### config.mk
export PLATFORM = ihp-sg13g2
export DESIGN_NAME = ncl_rx_bridge
export DESIGN_NICKNAME = d
export VERILOG_FILES = /design/src/rtl/ncl_pkg.sv /design/src/rtl/ncl_dr_sync.sv /design/src/rtl/ncl_rx_bridge.sv
export SDC_FILE = /design/constraint.sdc
export NUM_CORES = 1
export LEC_CHECK = 0
export BUFFER_PORTS_ARGS = -buffer_cell sg13g2_buf_2
export CAP_MARGIN = 25
export CORE_MARGIN = 18
export CORE_UTILIZATION = 50
export CTS_CLUSTER_SIZE = 8
export DETAILED_ROUTE_END_ITERATION = 10
export GPL_TIMING_DRIVEN = 0
export PLACE_DENSITY = 0.8
export SLEW_MARGIN = 30
export SYNTH_ARGS = -nofsm -noshare
export SYNTH_HDL_FRONTEND = slang
export SYNTH_SLANG_ARGS = --single-unit
### constraint.sdc
create_clock -name clk -period 2.7 [get_ports clk]
set_clock_uncertainty 0.15 [all_clocks]
set_input_delay 0.135 -clock clk [delete_from_list [all_inputs] [get_ports clk]]
set_output_delay 0.135 -clock clk [all_outputs]
set_load 0.02 [all_outputs]
### src/rtl/ncl_pkg.sv
// Shared types and constants for the NCL receive bridge.
// Holds the dual-rail bit type, the rail-pair encodings and the bridge FSM states.
package ncl_pkg;

  // One NCL bit as a rail pair; the packed order puts rail1 in the upper bit.
  typedef struct packed {
    logic rail1;
    logic rail0;
  } dual_rail_logic;

  localparam logic [1:0] DR_NULL    = 2'b00;
  localparam logic [1:0] DR_ZERO    = 2'b01;
  localparam logic [1:0] DR_ONE     = 2'b10;
  localparam logic [1:0] DR_ILLEGAL = 2'b11;

  typedef enum logic [1:0] {
    WAIT_NULL,
    WAIT_DATA,
    HOLD
  } rx_state_e;

endpackage

### src/rtl/ncl_dr_sync.sv
// Two-flop synchronizer applied to every rail of a dual-rail word.
// Ports:
//   clk   - destination clock (rising edge)
//   rst_n - asynchronous active-low reset, clears both stages to 0
//   din   - asynchronous dual-rail word
//   dout  - synchronized dual-rail word (second stage)
module ncl_dr_sync
  import ncl_pkg::*;
#(
  parameter int unsigned WIDTH = 6
) (
  input  logic                       clk,
  input  logic                       rst_n,
  input  dual_rail_logic [WIDTH-1:0] din,
  output dual_rail_logic [WIDTH-1:0] dout
);

  dual_rail_logic [WIDTH-1:0] meta_q;
  dual_rail_logic [WIDTH-1:0] sync_q;

  always_ff @(posedge clk or negedge rst_n) begin
    if (!rst_n) begin
      meta_q <= '0;
      sync_q <= '0;
    end else begin
      meta_q <= din;
      sync_q <= meta_q;
    end
  end

  assign dout = sync_q;

endmodule

### src/rtl/ncl_rx_bridge.sv
// Bridge from an asynchronous NCL (dual-rail, NULL/DATA handshake) producer to a
// synchronous valid/ready consumer. The word is synchronized, must be complete and
// stable for SETTLE samples, then its rail1 values are presented as out_data.
// Ports:
//   clk, rst_n - clock (rising edge) and asynchronous active-low reset
//   din        - dual-rail result word from the producer
//   Ki         - 1 = request DATA, 0 = request NULL
//   out_valid  - captured result available
//   out_ready  - consumer accepts the result
//   out_data   - binary result (rail1 of the captured word)
//   err        - sticky illegal-encoding flag
// Build option: define NCL_RX_ILLEGAL_CHECK_EN to make err latch any 2'b11 rail pair;
// otherwise err is tied to 0.
module ncl_rx_bridge
  import ncl_pkg::*;
#(
  parameter int unsigned WIDTH  = 6,
  parameter int unsigned SETTLE = 2
) (
  input  logic                       clk,
  input  logic                       rst_n,
  input  dual_rail_logic [WIDTH-1:0] din,
  output logic                       Ki,
  output logic                       out_valid,
  input  logic                       out_ready,
  output logic [WIDTH-1:0]           out_data,
  output logic                       err
);

  localparam logic [3:0] SettleCnt = 4'(SETTLE);

  dual_rail_logic [WIDTH-1:0] sync_word;
  dual_rail_logic [WIDTH-1:0] prev_q;
  rx_state_e                  state_q, state_d;
  logic [3:0]                 cnt_q, cnt_d;
  logic [WIDTH-1:0]           data_q;
  logic [1:0]                 prime_q;
  logic [WIDTH-1:0]           rail1;
  logic                       complete;
  logic                       all_null;
  logic                       capture;
`ifdef NCL_RX_ILLEGAL_CHECK_EN
  logic                       any_illegal;
  logic                       err_q;
`endif

  ncl_dr_sync #(
    .WIDTH(WIDTH)
  ) u_sync (
    .clk  (clk),
    .rst_n(rst_n),
    .din  (din),
    .dout (sync_word)
  );

  // Classify the synchronized word.
  always_comb begin
    complete = 1'b1;
    all_null = 1'b1;
    rail1    = '0;
`ifdef NCL_RX_ILLEGAL_CHECK_EN
    any_illegal = 1'b0;
`endif
    for (int i = 0; i < int'(WIDTH); i++) begin
      rail1[i] = sync_word[i].rail1;
      case ({sync_word[i].rail1, sync_word[i].rail0})
        DR_NULL:         complete = 1'b0;
        DR_ZERO, DR_ONE: all_null = 1'b0;
        default: begin
          complete = 1'b0;
          all_null = 1'b0;
`ifdef NCL_RX_ILLEGAL_CHECK_EN
          any_illegal = 1'b1;
`endif
        end
      endcase
    end
  end

  // The synchronizer resets to zeros, which decode as all-NULL. prime_q[1] only
  // goes high once the pipeline holds a genuine post-reset sample, so a reset
  // value can never fake the NULL phase and request DATA early.
  always_comb begin
    state_d = state_q;
    cnt_d   = '0;
    capture = 1'b0;
    unique case (state_q)
      WAIT_NULL: begin
        if (prime_q[1] && all_null) state_d = WAIT_DATA;
      end
      WAIT_DATA: begin
        if (complete) begin
          // A newly complete word is its own first identical sample.
          cnt_d = (sync_word == prev_q) ? cnt_q + 4'd1 : 4'd1;
          if (cnt_d == SettleCnt) begin
            capture = 1'b1;
            cnt_d   = '0;
            state_d = HOLD;
          end
        end
      end
      HOLD: begin
        if (out_ready) state_d = WAIT_NULL;
      end
      default: state_d = WAIT_NULL;
    endcase
  end

  always_ff @(posedge clk or negedge rst_n) begin
    if (!rst_n) begin
      state_q <= WAIT_NULL;
      cnt_q   <= '0;
      prev_q  <= '0;
      data_q  <= '0;
      prime_q <= '0;
    end else begin
      state_q <= state_d;
      cnt_q   <= cnt_d;
      prev_q  <= sync_word;
      prime_q <= {prime_q[0], 1'b1};
      if (capture) data_q <= rail1;
    end
  end

`ifdef NCL_RX_ILLEGAL_CHECK_EN
  always_ff @(posedge clk or negedge rst_n) begin
    if (!rst_n) begin
      err_q <= 1'b0;
    end else if (any_illegal) begin
      err_q <= 1'b1;
    end
  end
  assign err = err_q;
`else
  assign err = 1'b0;
`endif

  assign Ki        = (state_q != WAIT_NULL);
  assign out_valid = (state_q == HOLD);
  assign out_data  = data_q;

endmodule

After elaboration in Yosys (flattened, before gate mapping)

Index checks and enable logic that the tools add are counted.
W data, S select, Z words.

Add/subtract/negate cells: 1
Equality and inequality tests: 20
Mux-type cells: 24
Reduce and logical (&&, ||, !) cells: 16

Operators by type and width:

| kind                  | count |
|---|---|
| $mux W4               | 4 |
| $mux W1               | 15 |
| $eq A2 B1 Y1 const B  | 7 |
| $eq A2 B2 Y1 const B  | 7 |
| $logic_not A2 Y1      | 7 |
| $eq A12 B12 Y1        | 1 |
| $reduce_or A2 Y1      | 6 |
| $mux W2               | 4 |
| $ne A2 B2 Y1 const B  | 3 |
| $pmux W2 S3           | 1 |
| $add A4 B1 Y4 const B | 1 |
| $eq A4 B2 Y1 const B  | 1 |
| $reduce_and A4 Y1     | 1 |
| $ne A2 B1 Y1 const B  | 1 |
| $reduce_bool A2 Y1    | 1 |
| $logic_and A1 B1 Y1   | 1 |

Register bits after elaboration: 50
Input bits: 15
Output and inout port bits: 9
Logic and storage cells: 101

Depth between registers and ports, before layout

Gate-level depths: netlist (run 1).

Depth after elaboration: 10
Mapped depth: 6
Mapped depth without buffers: 5

Hierarchy

A second synthesis (run 1) with hierarchy kept.

Cells, all modules: 117
Area, all modules: 3238.7 µm²

Modules (own cells, without submodules):

| module        | times used | cells an instance | area each (µm²) | seq. area each (µm²) |
|---|---|---|---|---|
| ncl_rx_bridge | 1          | 93                | 2063.0          | 1273.7 |
| ncl_dr_sync   | 1          | 24                | 1175.7          | 1175.7 |

Least setup slack after synthesis (run 1)

OpenSTA, ideal clock, no wires.

Path kind: register -> register
From: register u_sync.sync_q (netlist bit u_sync.dout[1])
To: register data_q[0], in the netlist out_data[0]
Library setup time: 0.122 ns
Arrival: 0.993 ns
Data required time: 2.428 ns
Path slack: 1.435 ns
Stages on the path, launching flop included: 7
Buffers on the path: 1
Period minus slack after synthesis: 1.265 ns
Cells stage by stage: dfrbpq_1 -> xnor2_1 -> nand4_1 -> nor3_2 -> and4_1 -> buf_8 -> mux2_1

Cells in the longest elaborated chain, start to end: 10
Elaborated cells on any way between the ends: 15
Classes of those cells: eq/ne: 4; mux: 10; reduce/logical: 1

Ends and longest elaborated chain:

| what                                         | RTL line             | source |
|---|---|---|
| start, declared                              | ncl_dr_sync.sv:19    | `dual_rail_logic [WIDTH-1:0] sync_q;` |
| start signal, assigned                       | ncl_dr_sync.sv:27    | `sync_q <= meta_q;` |
| $eq A2 B1 Y1 or $eq A2 B2 Y1 (tied branches) | ncl_rx_bridge.sv:66  | `case ({sync_word[i].rail1, sync_word[i].rail0})` |
| $reduce_or A2 Y1                             | ncl_rx_bridge.sv:66  |  |
| $mux W1 (6 in a row)                         | ncl_rx_bridge.sv:66  |  |
| $mux W1                                      | ncl_rx_bridge.sv:92  | `if (complete) begin` |
| $mux W1                                      | ncl_rx_bridge.sv:87  | `unique case (state_q)` |
| end signal, assigned                         | ncl_rx_bridge.sv:121 | `if (capture) data_q <= rail1;` |
| end, declared                                | ncl_rx_bridge.sv:36  | `logic [WIDTH-1:0] data_q;` |

Several ways; a longest one is shown, not always the timed one.
A chain may end at the register's enable or synchronous reset.

Worst setup path after layout (run 1)

From: register u_sync.sync_q (netlist bit u_sync.dout[5])
To: register data_q[2], in the netlist out_data[2]

Cells in the longest elaborated chain, start to end: 8
Elaborated cells on any way between the ends: 13
Classes of those cells: eq/ne: 4; mux: 8; reduce/logical: 1

Ends and longest elaborated chain:

| what                                         | RTL line |
|---|---|
| $eq A2 B1 Y1 or $eq A2 B2 Y1 (tied branches) | ncl_rx_bridge.sv:66 |
| $reduce_or A2 Y1                             | ncl_rx_bridge.sv:66 |
| $mux W1 (4 in a row)                         | ncl_rx_bridge.sv:66 |
| $mux W1                                      | ncl_rx_bridge.sv:92 |
| $mux W1                                      | ncl_rx_bridge.sv:87 |

Several ways; a longest one is shown, not always the timed one.

==> reports/metrics.csv, run 1 <==
metric,value,unit
wirelength,4232,microns
coreArea,0.006363,sq mm
max_slew_margin,90.89,%
final_antenna_net_count,0,
seq_power_share,75.6,%
p_int,0.001163,W
antenna_found_initial,0,
clk_pin_slew,0.05,ns
crit_path_start_kind,register,
synth_warnings,1,
ir_drop,3150,uV
post_cts_resized,0,
cts_hold_buf,13,
rsz0062_at_grt,false,
synth_cells,116,
viasPerCell,5.511,
ys_seq_elements,50,
drtIter0Drc,63,
rows,21,
die_y,116.5,microns
drc,0,
ys_types,23,
leakage,185.1,nW
cp_data_arrival_time,1.41,ns
wl_per_cell,24.32,microns
finalCritPeriodShare,53.41,%
final_area,0.003870,sq mm
final_cell_mix,"dfrbpq_1, buf_2, xnor2_1",
start_util,50.87,%
grt_pass1_vias,1061,
status,finished clean,
powerDensity,347.8,mW/mm^2
syn_area_per_cell,27.90,sq um
layout-drive-gt1-share,19.54,%
end_kind,register,
worstReg2RegEnd,out_data[2],
slowest_delay,0.25,ns
hold_end,prime_q[1],
post-cts-setup-buffers,0,
power.switching_fraction,13.54,%
ios,24,
gp_congestion,0.4931,
reg2regPathDepth,6,
setup_viol,0,
drv_cap,0,
grt_pass1_wl,7020,microns
grt_usage,4.796,%
port_buffers,22,
utilization,60.82,%
synth_nets,131,
fanout_violations,0,
cts_tree,built,
mostFrequentLayoutCell,dfrbpq_1,
timing.rr.start,u_sync.dout[5],
reg2reg_slack,1.26,ns
min_period,1.442,ns
cts.root.buffer_cell,buf_4,
dp_hpwl,2999,microns
clk_path_buf_depth,2,
final-hold-violation-count,0,
whs_path_depth,0,
slew_viol_final,0,
power.switching,0.0001822,W
max_freq,693.5,MHz
min_from,prime_q[0],
layout.nets,185,
grt_max_degree,9,
syn_area,0.003237,sq mm
crit_fanout,7,
yosysSeqAreaShare,75.67,%
hold_path.class,register to register,
clkSinkCount,50,
crit_required,2.66,ns
worstMarginPinSlew,0.2285,ns
numCtsBuffers,9,
place_area,0.003495,sq mm
dr_total_vias,959,
clkLatencyLatePin,0.23,ns
cp_cell_sequence,xnor2_1 > nand4_1 > nor3_2 > and4_1 > buf_8 > mux2_1,
first_pass_iters,4,
syn_to_final_growth,19.56,%
ctsHtreeMaxLevel,3,
dieArea,0.01356,sq mm
fin_setup_tns,0,ns
cpMaxStageDelayCell,dfrbpq_1,
n_antenna_cell,0,
gr-total-overflow,0,
clock_power_share,20.9,%
die-width,116.5,microns
taps,0,
p_comb_share,3.5,%
crit_type,register to register,
-- per-stage QoR --
step / power [W] / setup slack, ns / std cells / hold slack (ns)
floorplan: 0.001043 / 1.435 / 116 / 0.01723
global placement: 0.001060 / 1.305 / 138 / 0.03397
detailed placement: 0.001065 / 1.261 / 146 / 0.03422
global route: 0.001392 / 1.179 / 174 / 0.05193
CTS: 0.001352 / 1.246 / 174 / 0.04672
finish: 0.001346 / 1.258 / 174 / 0.04569
-- power groups by stage --
stage          clock (W)  sequential [W]  combinational, W
3_5_place_dp           0         0.00103         0.0000355
3_3_place_gp           0         0.00103         0.0000312
2_1_floorplan          0         0.00103         0.0000161
4_1_cts         0.000287         0.00102         0.0000470
6_report        0.000281         0.00102         0.0000471
5_1_grt         0.000322         0.00102         0.0000518
-- state kept, by name, indices dropped and copies added, names as in the netlist --
signal / count
out_data: 6
cnt_q: 4
u_sync.dout: 12
state_q: 2
u_sync.meta_q: 12
prime_q: 2
prev_q: 12
-- critical path: cells and delay by family, from the launching register on --
kind | cells | cell delay [ns]
xor gates and xnor gates | 1 | 0.13
buffers and inverters | 1 | 0.10
DFF | 1 | 0.25
muxes | 1 | 0.16
and+or+nand+nor | 3 | 0.55
-- cells in the mapped netlist --
master	count	area, sq um
and4_1	2	29.03
dfrbpq_1	50	2449
nor2_1	7	50.80
tiehi	1	7.258
a221oi_1	1	14.52
xnor2_1	17	246.8
nand3_1	1	9.072
mux2_1	6	108.9
nor2b_1	2	18.14
and2_1	1	9.072
nand2b_1	4	36.29
nand2_1	4	29.03
nand4_1	5	54.43
buf_1	1	7.258
buf_8	1	23.59
tielo	1	7.258
xor2_1	3	43.55
or2_1	1	9.072
nor3_1	1	9.072
nor3_2	2	32.66
inv_1	2	10.89
nor4_1	2	21.77
a21oi_1	1	9.072
-- metal layers --
layer	vias to the layer above	GRT usage [%]	routed length [microns]
Metal1	536	-	-
Metal2	419	12.54	2484
Metal3	4	7.332	1738
Metal4	0	0	9
Metal5	-	0	0
-- cells by family (layout without fill, tap and decap cells) --
kind of cell	after synthesis	in the layout	share of synthesized area (%)
mux	6	6	3.363
simple gates	32	32	9.529
flops	50	50	75.67
compound gates	2	2	0.7287
other cells	2	2	0.4484
xor+xnor	20	20	8.969
buf+inv	4	62	1.289
-- layout make-up --
type,count,area [sq um]
buffer,2,30.84
clock buffer,9,130.6
clock inverter,6,32.66
fill,287,2493
inverter,2,10.89
multi-input combinational,60,731.2
sequential,50,2449
tie,2,14.52
timing repair buffer,43,469.9
-- worst max path at each step --
stage | endpoint | startpoint | slack [ns] | cells after the start
after floorplan | out_data[0] | u_sync.dout[1] | 1.44 | 6
after global placement | out_data[0] | u_sync.dout[5] | 1.30 | 6
after detailed placement | out_data[2] | u_sync.dout[5] | 1.26 | 6
final | out_data[2] | u_sync.dout[5] | 1.26 | 6
after global routing | out_data[0] | u_sync.dout[5] | 1.18 | 6
after CTS | out_data[2] | u_sync.dout[5] | 1.25 | 6
No activity file was read; power rests on OpenSTA's default activity.
==> run 2, diff against run 1 <==
==> constraint.sdc (replaced) <==
create_clock -name clk -period 1.4 [get_ports clk]
set_clock_uncertainty 0.15 [all_clocks]
set_input_delay 0.07 -clock clk [delete_from_list [all_inputs] [get_ports clk]]
set_output_delay 0.07 -clock clk [all_outputs]
set_load 0.02 [all_outputs]
==> reports/metrics.csv, run 2 (synthesis gave the netlist of run 1 again) <==
metric,value,unit,change
status,finished clean,,
dr_total_vias,1016,,+5.9%
drtIter0Drc,41,,-35%
max_freq,749.2,MHz,+8.0%
cpMostUsedCell,and4_1,,
cp_cell_sequence,xnor2_1 > nor3_2 > and4_1 > and4_1 > buf_8 > mux2_1,,
crit_family,simple AND/OR/NAND/NOR gates,,
ir_drop,6072,uV,+93%
crit_type,register to register,,
n_antenna_cell,0,,unchanged
crit_path_start,u_sync.dout[3],,
place_area,0.003495,sq mm,unchanged
power.switching,0.0003573,W,+96%
max_slew_margin,90.99,%,+0.10 points
slew_viol_final,0,,unchanged
numCtsBuffers,9,,unchanged
crit_required,1.36,ns,-1.30 ns
final_cell_mix,"dfrbpq_1, buf_2, xnor2_1",,
setup_viol,0,,unchanged
fanout_violations,0,,unchanged
drc,0,,unchanged
grt_max_degree,9,,unchanged
nFillCells,283,,-1.4%
ios,24,,unchanged
cp_data_arrival_time,1.30,ns,-0.11 ns
seq_power_share,75.5,%,about the same
final_antenna_net_count,0,,unchanged
grt_usage,4.804,%,+0.0075 points
port_buffers,22,,unchanged
mostFrequentLayoutCell,dfrbpq_1,,
end_kind,register,,
die-width,116.5,microns,unchanged
whs_path_depth,0,,unchanged
path_buf_inv,1,,unchanged
worstReg2RegEnd,out_data[2],,
clkLatencyLatePin,0.23,ns,about the same
slowest_delay,0.22,ns,-0.03 ns
coreArea,0.006363,sq mm,unchanged
hold_path.class,register to register,,
clkSinkCount,50,,unchanged
final_area,0.003937,sq mm,+1.7%
die_y,116.5,microns,unchanged
reg2reg_slack,0.07,ns,-1.19 ns
final-hold-violation-count,0,,unchanged
rows,21,,unchanged
crit_path_start_kind,register,,
cpMaxStageDelayCell,dfrbpq_2,,
critical_path_depth,6,,unchanged
worstMarginPinSlew,0.2259,ns,-0.002601 ns
crit_end,out_data[2],,
dp_hpwl,2999,microns,unchanged
taps,0,,unchanged
leakage,181.5,nW,-1.9%
viasPerCell,5.676,,+3.0%
crit_fanout,7,,unchanged
metal3_usage,7.332,%,unchanged
drv_cap,0,,unchanged
top_usage_layer,Metal2,,
use_metal2,12.58,%,+0.035 points
powerDensity,663.3,mW/mm^2,+91%
cts.root.buffer_cell,buf_4,,
fin_setup_tns,0,ns,unchanged
dieArea,0.01356,sq mm,unchanged
ctsHtreeMaxLevel,3,,unchanged
clock_power_share,21.0,%,about the same
power.switching_fraction,13.68,%,+0.14 points
cts_tree,built,,
p_comb_share,3.6,%,about the same
timing.rr.start,u_sync.dout[3],,
wirelength,4359,microns,+3.0%
grt.metal4_usage,0,%,unchanged
antenna_found_initial,0,,unchanged
first_pass_iters,3,,-1
layout-drive-gt1-share,25.70,%,+6.2 points
grt_pass1_wl,7020,microns,unchanged
p_int,0.002254,W,+94%
start_util,50.87,%,unchanged
finalCritPeriodShare,95.34,%,+42 points
wl_per_cell,24.35,microns,+0.12%
gr-total-overflow,0,,unchanged
gp_congestion,0.4931,,unchanged
min_period,1.335,ns,-0.1073 ns
clk_pin_slew,0.05,ns,about the same
syn_to_final_growth,21.64,%,
layout.nets,190,,+2.7%
reg2regPathDepth,6,,unchanged
clk_path_buf_depth,2,,unchanged
grt_pass1_vias,1060,,-0.094%
## run 2: power groups by stage
stage          registers [W]  clock network (W)  logic [W]
6_report             0.00197           0.000547  0.0000931
5_1_grt              0.00197           0.000621   0.000102
4_1_cts              0.00196           0.000553  0.0000922
3_5_place_dp         0.00199                  0  0.0000684
3_3_place_gp         0.00198                  0  0.0000602
2_1_floorplan        0.00198                  0  0.0000311
## run 2: area by class of cell
class                           count  area [sq um]  area share [%]
Sequential cell                    50          2471           62.76
Multi-Input combinational cell     60         731.2           18.57
Timing Repair Buffer               48         515.3           13.09
Clock buffer                        9         130.6           3.318
Clock inverter                      6         32.66          0.8295
Buffer                              2         30.84          0.7834
Tie cell                            2         14.52          0.3687
Inverter                            2         10.89          0.2765
## run 2: what timing repair did
action	CTS	global route
hold endpoints to repair	14	0
setup buffers	1	3
resized for setup	0	12
endpoints found under the setup margin	6	6
hold buffers	14	0
pin swaps	1	6
## run 2: per-layer routing
layer | part of all wire, % | routed length [microns]
Metal2 | 58 | 2517
Metal3 | 41 | 1801
Metal4 | 0.94 | 41
Metal5 | 0 | 0
## run 2: metrics by stage
stage	setup slack, ns	std cells	total power (W)	hold slack [ns]	utilization, %
3_3_place_gp	0.004697	138	0.002044	0.01076	54.01
6_report	0.06527	179	0.002612	0.04357	61.88
5_1_grt	-0.001076	179	0.002696	0.05266	61.88
2_1_floorplan	0.1353	116	0.002011	-0.04777	-
4_1_cts	0.01724	176	0.002608	0.04672	61.19
3_5_place_dp	-0.03898	146	0.002054	0.01099	54.92
## run 2: worst min path at each step
| stage | from | end | slack, ns |
|---|---|---|---|
| detailed placement | din[7] | u_sync.meta_q[7] | 0.01 |
| finish | u_sync.meta_q[0] | u_sync.dout[0] | 0.04 |
| global placement | din[10] | u_sync.meta_q[10] | 0.01 |
| global route | u_sync.meta_q[1] | u_sync.dout[1] | 0.05 |
| CTS | prime_q[0] | prime_q[1] | 0.05 |
| floorplan | din[0] | u_sync.meta_q[0] | -0.05 |
## run 2: worst reg2reg max path, stage by stage (launching register included)
cell and delay, ns:
dfrbpq_2 0.22, xnor2_1 0.11, nor3_2 0.12, and4_1 0.18, and4_1 0.18, buf_8 0.10
mux2_1 0.17
==> run 3, diff against run 2 <==
--- a/config.mk
+++ b/config.mk
@@ -11,8 +11,8 @@
 export CORE_UTILIZATION = 50
 export CTS_CLUSTER_SIZE = 8
 export DETAILED_ROUTE_END_ITERATION = 10
-export GPL_TIMING_DRIVEN = 0
 export PLACE_DENSITY = 0.8
+export REMOVE_ABC_BUFFERS = 1
 export SLEW_MARGIN = 30
 export SYNTH_ARGS = -nofsm -noshare
 export SYNTH_HDL_FRONTEND = slang
==> reports/metrics.csv, run 3 (synthesis gave the netlist of run 1 again) <==
metric,value,unit,change
crit_family,simple AND/OR/NAND/NOR gates,,
grt_pass1_wl,7279,microns,+3.7%
reg2regPathDepth,6,,unchanged
fanout_violations,0,,unchanged
crit_path_start,u_sync.dout[7],,
n_antenna_cell,0,,unchanged
ir_drop,4769,uV,-21%
cpMaxStageDelayCell,dfrbpq_2,,
ios,24,,unchanged
antenna_found_initial,0,,unchanged
numCtsBuffers,9,,unchanged
rsz0062_at_grt,true,,
final_cell_mix,"dfrbpq_1, buf_2, xnor2_1",,
ctsHtreeMaxLevel,3,,unchanged
finalCritPeriodShare,94.48,%,-0.86 points
leakage,179.7,nW,-1.0%
worstReg2RegEnd,out_data[3],,
cp_data_arrival_time,1.28,ns,-0.02 ns
utilization,62.02,%,+0.14 points
setup_viol,0,,unchanged
clkSinkCount,50,,unchanged
syn_to_final_growth,21.92,%,
final_antenna_net_count,0,,unchanged
dr_total_vias,985,,-3.1%
die-width,116.5,microns,unchanged
crit_required,1.36,ns,about the same
first_pass_iters,4,,+1
path_buf_inv,1,,unchanged
cp_cell_sequence,xnor2_1 > nor3_2 > and4_1 > and4_1 > buf_8 > mux2_1,,
max_freq,756.0,MHz,+0.91%
slew_viol_final,0,,unchanged
dp_hpwl,3217,microns,+7.3%
worstMarginPinSlew,0.2157,ns,-0.01012 ns
powerDensity,661.4,mW/mm^2,-0.28%
drtIter0Drc,63,,+54%
gp_congestion,0.4908,,-0.47%
crit_fanout,7,,unchanged
grt_max_degree,9,,unchanged
wl_per_cell,24.45,microns,+0.40%
port_buffers,22,,unchanged
grt_pass1_vias,1106,,+4.3%
start_util,50.87,%,unchanged
slowest_delay,0.21,ns,about the same
fin_setup_tns,0,ns,unchanged
metal2_length,2574,microns,+2.3%
cpMostUsedCell,and4_1,,
crit_path_start_kind,register,,
taps,0,,unchanged
layout.nets,191,,+0.53%
final-hold-violation-count,0,,unchanged
die_y,116.5,microns,unchanged
crit_type,register to register,,
coreArea,0.006363,sq mm,unchanged
clk_pin_slew,0.05,ns,about the same
timing.rr.start,u_sync.dout[7],,
critical_path_depth,6,,unchanged
gr-total-overflow,0,,unchanged
wl_metal3,1764,microns,-2.1%
viasPerCell,5.472,,-3.6%
end_kind,register,,
dieArea,0.01356,sq mm,unchanged
metal4_length,62,microns,+51%
grt_usage,4.975,%,+0.17 points
cts_tree,built,,
wirelength,4401,microns,+0.96%
crit_end,out_data[3],,
drv_cap,0,,unchanged
min_period,1.323,ns,-0.01198 ns
clkLatencyLatePin,0.23,ns,about the same
status,finished clean,,
hold_path.class,register to register,,
nFillCells,295,,+4.2%
drc,0,,unchanged
mostFrequentLayoutCell,dfrbpq_1,,
cts.root.buffer_cell,buf_4,,
layout-drive-gt1-share,25.56,%,-0.14 points
max_slew_margin,91.40,%,+0.40 points
clk_path_buf_depth,2,,unchanged
reg2reg_slack,0.08,ns,about the same
rows,21,,unchanged
-- run 3: worst min-delay path by stage --
stage | start | end | slack, ns | depth (start not counted)
global route | u_sync.meta_q[2] | u_sync.dout[2] | 0.05 | 0
CTS | u_sync.meta_q[2] | u_sync.dout[2] | 0.05 | 0
finish | u_sync.meta_q[3] | u_sync.dout[3] | 0.04 | 0
floorplan | din[0] | u_sync.meta_q[0] | -0.05 | 0
detailed placement | din[9] | u_sync.meta_q[9] | 0.01 | 1
global placement | din[5] | u_sync.meta_q[5] | 0.01 | 1
-- run 3: repair_timing --
item,4_1_cts,5_1_grt
setup buffers,0,2
gates resized for setup,1,10
hold endpoints to repair,17,0
setup endpoints to repair,6,6
gates cloned,0,0
pin swaps,0,4
hold buffers,14,0
-- run 3: power by group --
part,switching [W],internal [W],total [W]
logic,0.0000407,0.0000563,0.0000970
registers,0.0000223,0.00195,0.00197
clock network,0.000293,0.000250,0.000542
total,0.000355,0.00225,0.00261
-- run 3: per-stage QoR --
| step | instances | power (W) | cell area [sq um] | hold WS (ns) | setup slack, ns |
|---|---|---|---|---|---|
| 6_report | 180 | 0.002610 | 3946 | 0.04296 | 0.07725 |
| 2_1_floorplan | 114 | 0.002011 | 3206 | -0.04777 | 0.09880 |
| 3_5_place_dp | 149 | 0.002058 | 3518 | 0.01091 | 0.03285 |
| 3_3_place_gp | 149 | 0.002052 | 3518 | 0.01068 | 0.07620 |
| 4_1_cts | 178 | 0.002625 | 3914 | 0.04530 | 0.02835 |
| 5_1_grt | 180 | 0.002692 | 3946 | 0.04588 | -0.001983 |
-- run 3: layer usage --
layer   vias to the layer above  part of all wire, %  global-route usage [%]
Metal5                        -                    0                       0
Metal4                        0                  1.4                       0
Metal3                       10                   40                   7.021
Metal2                      426                   58                   13.80
Metal1                      549                    -                       -
-- run 3: worst register-to-register path, stage delays in order (launching register included) --
cell and delay, ns:
dfrbpq_2 0.21, xnor2_1 0.11, nor3_2 0.12, and4_1 0.19, and4_1 0.18, buf_8 0.10, mux2_1 0.15
-- run 3: cell type report --
type	count	area, sq um	share of cell area (%)
clock buffers	9	130.6	3.310
repair buffers	51	555.2	14.07
multi-input cells	60	734.8	18.62
inverters	2	10.89	0.2759
flip-flops and latches	50	2468	62.53
clock inverters	6	32.66	0.8276
tie cells	2	14.52	0.3678
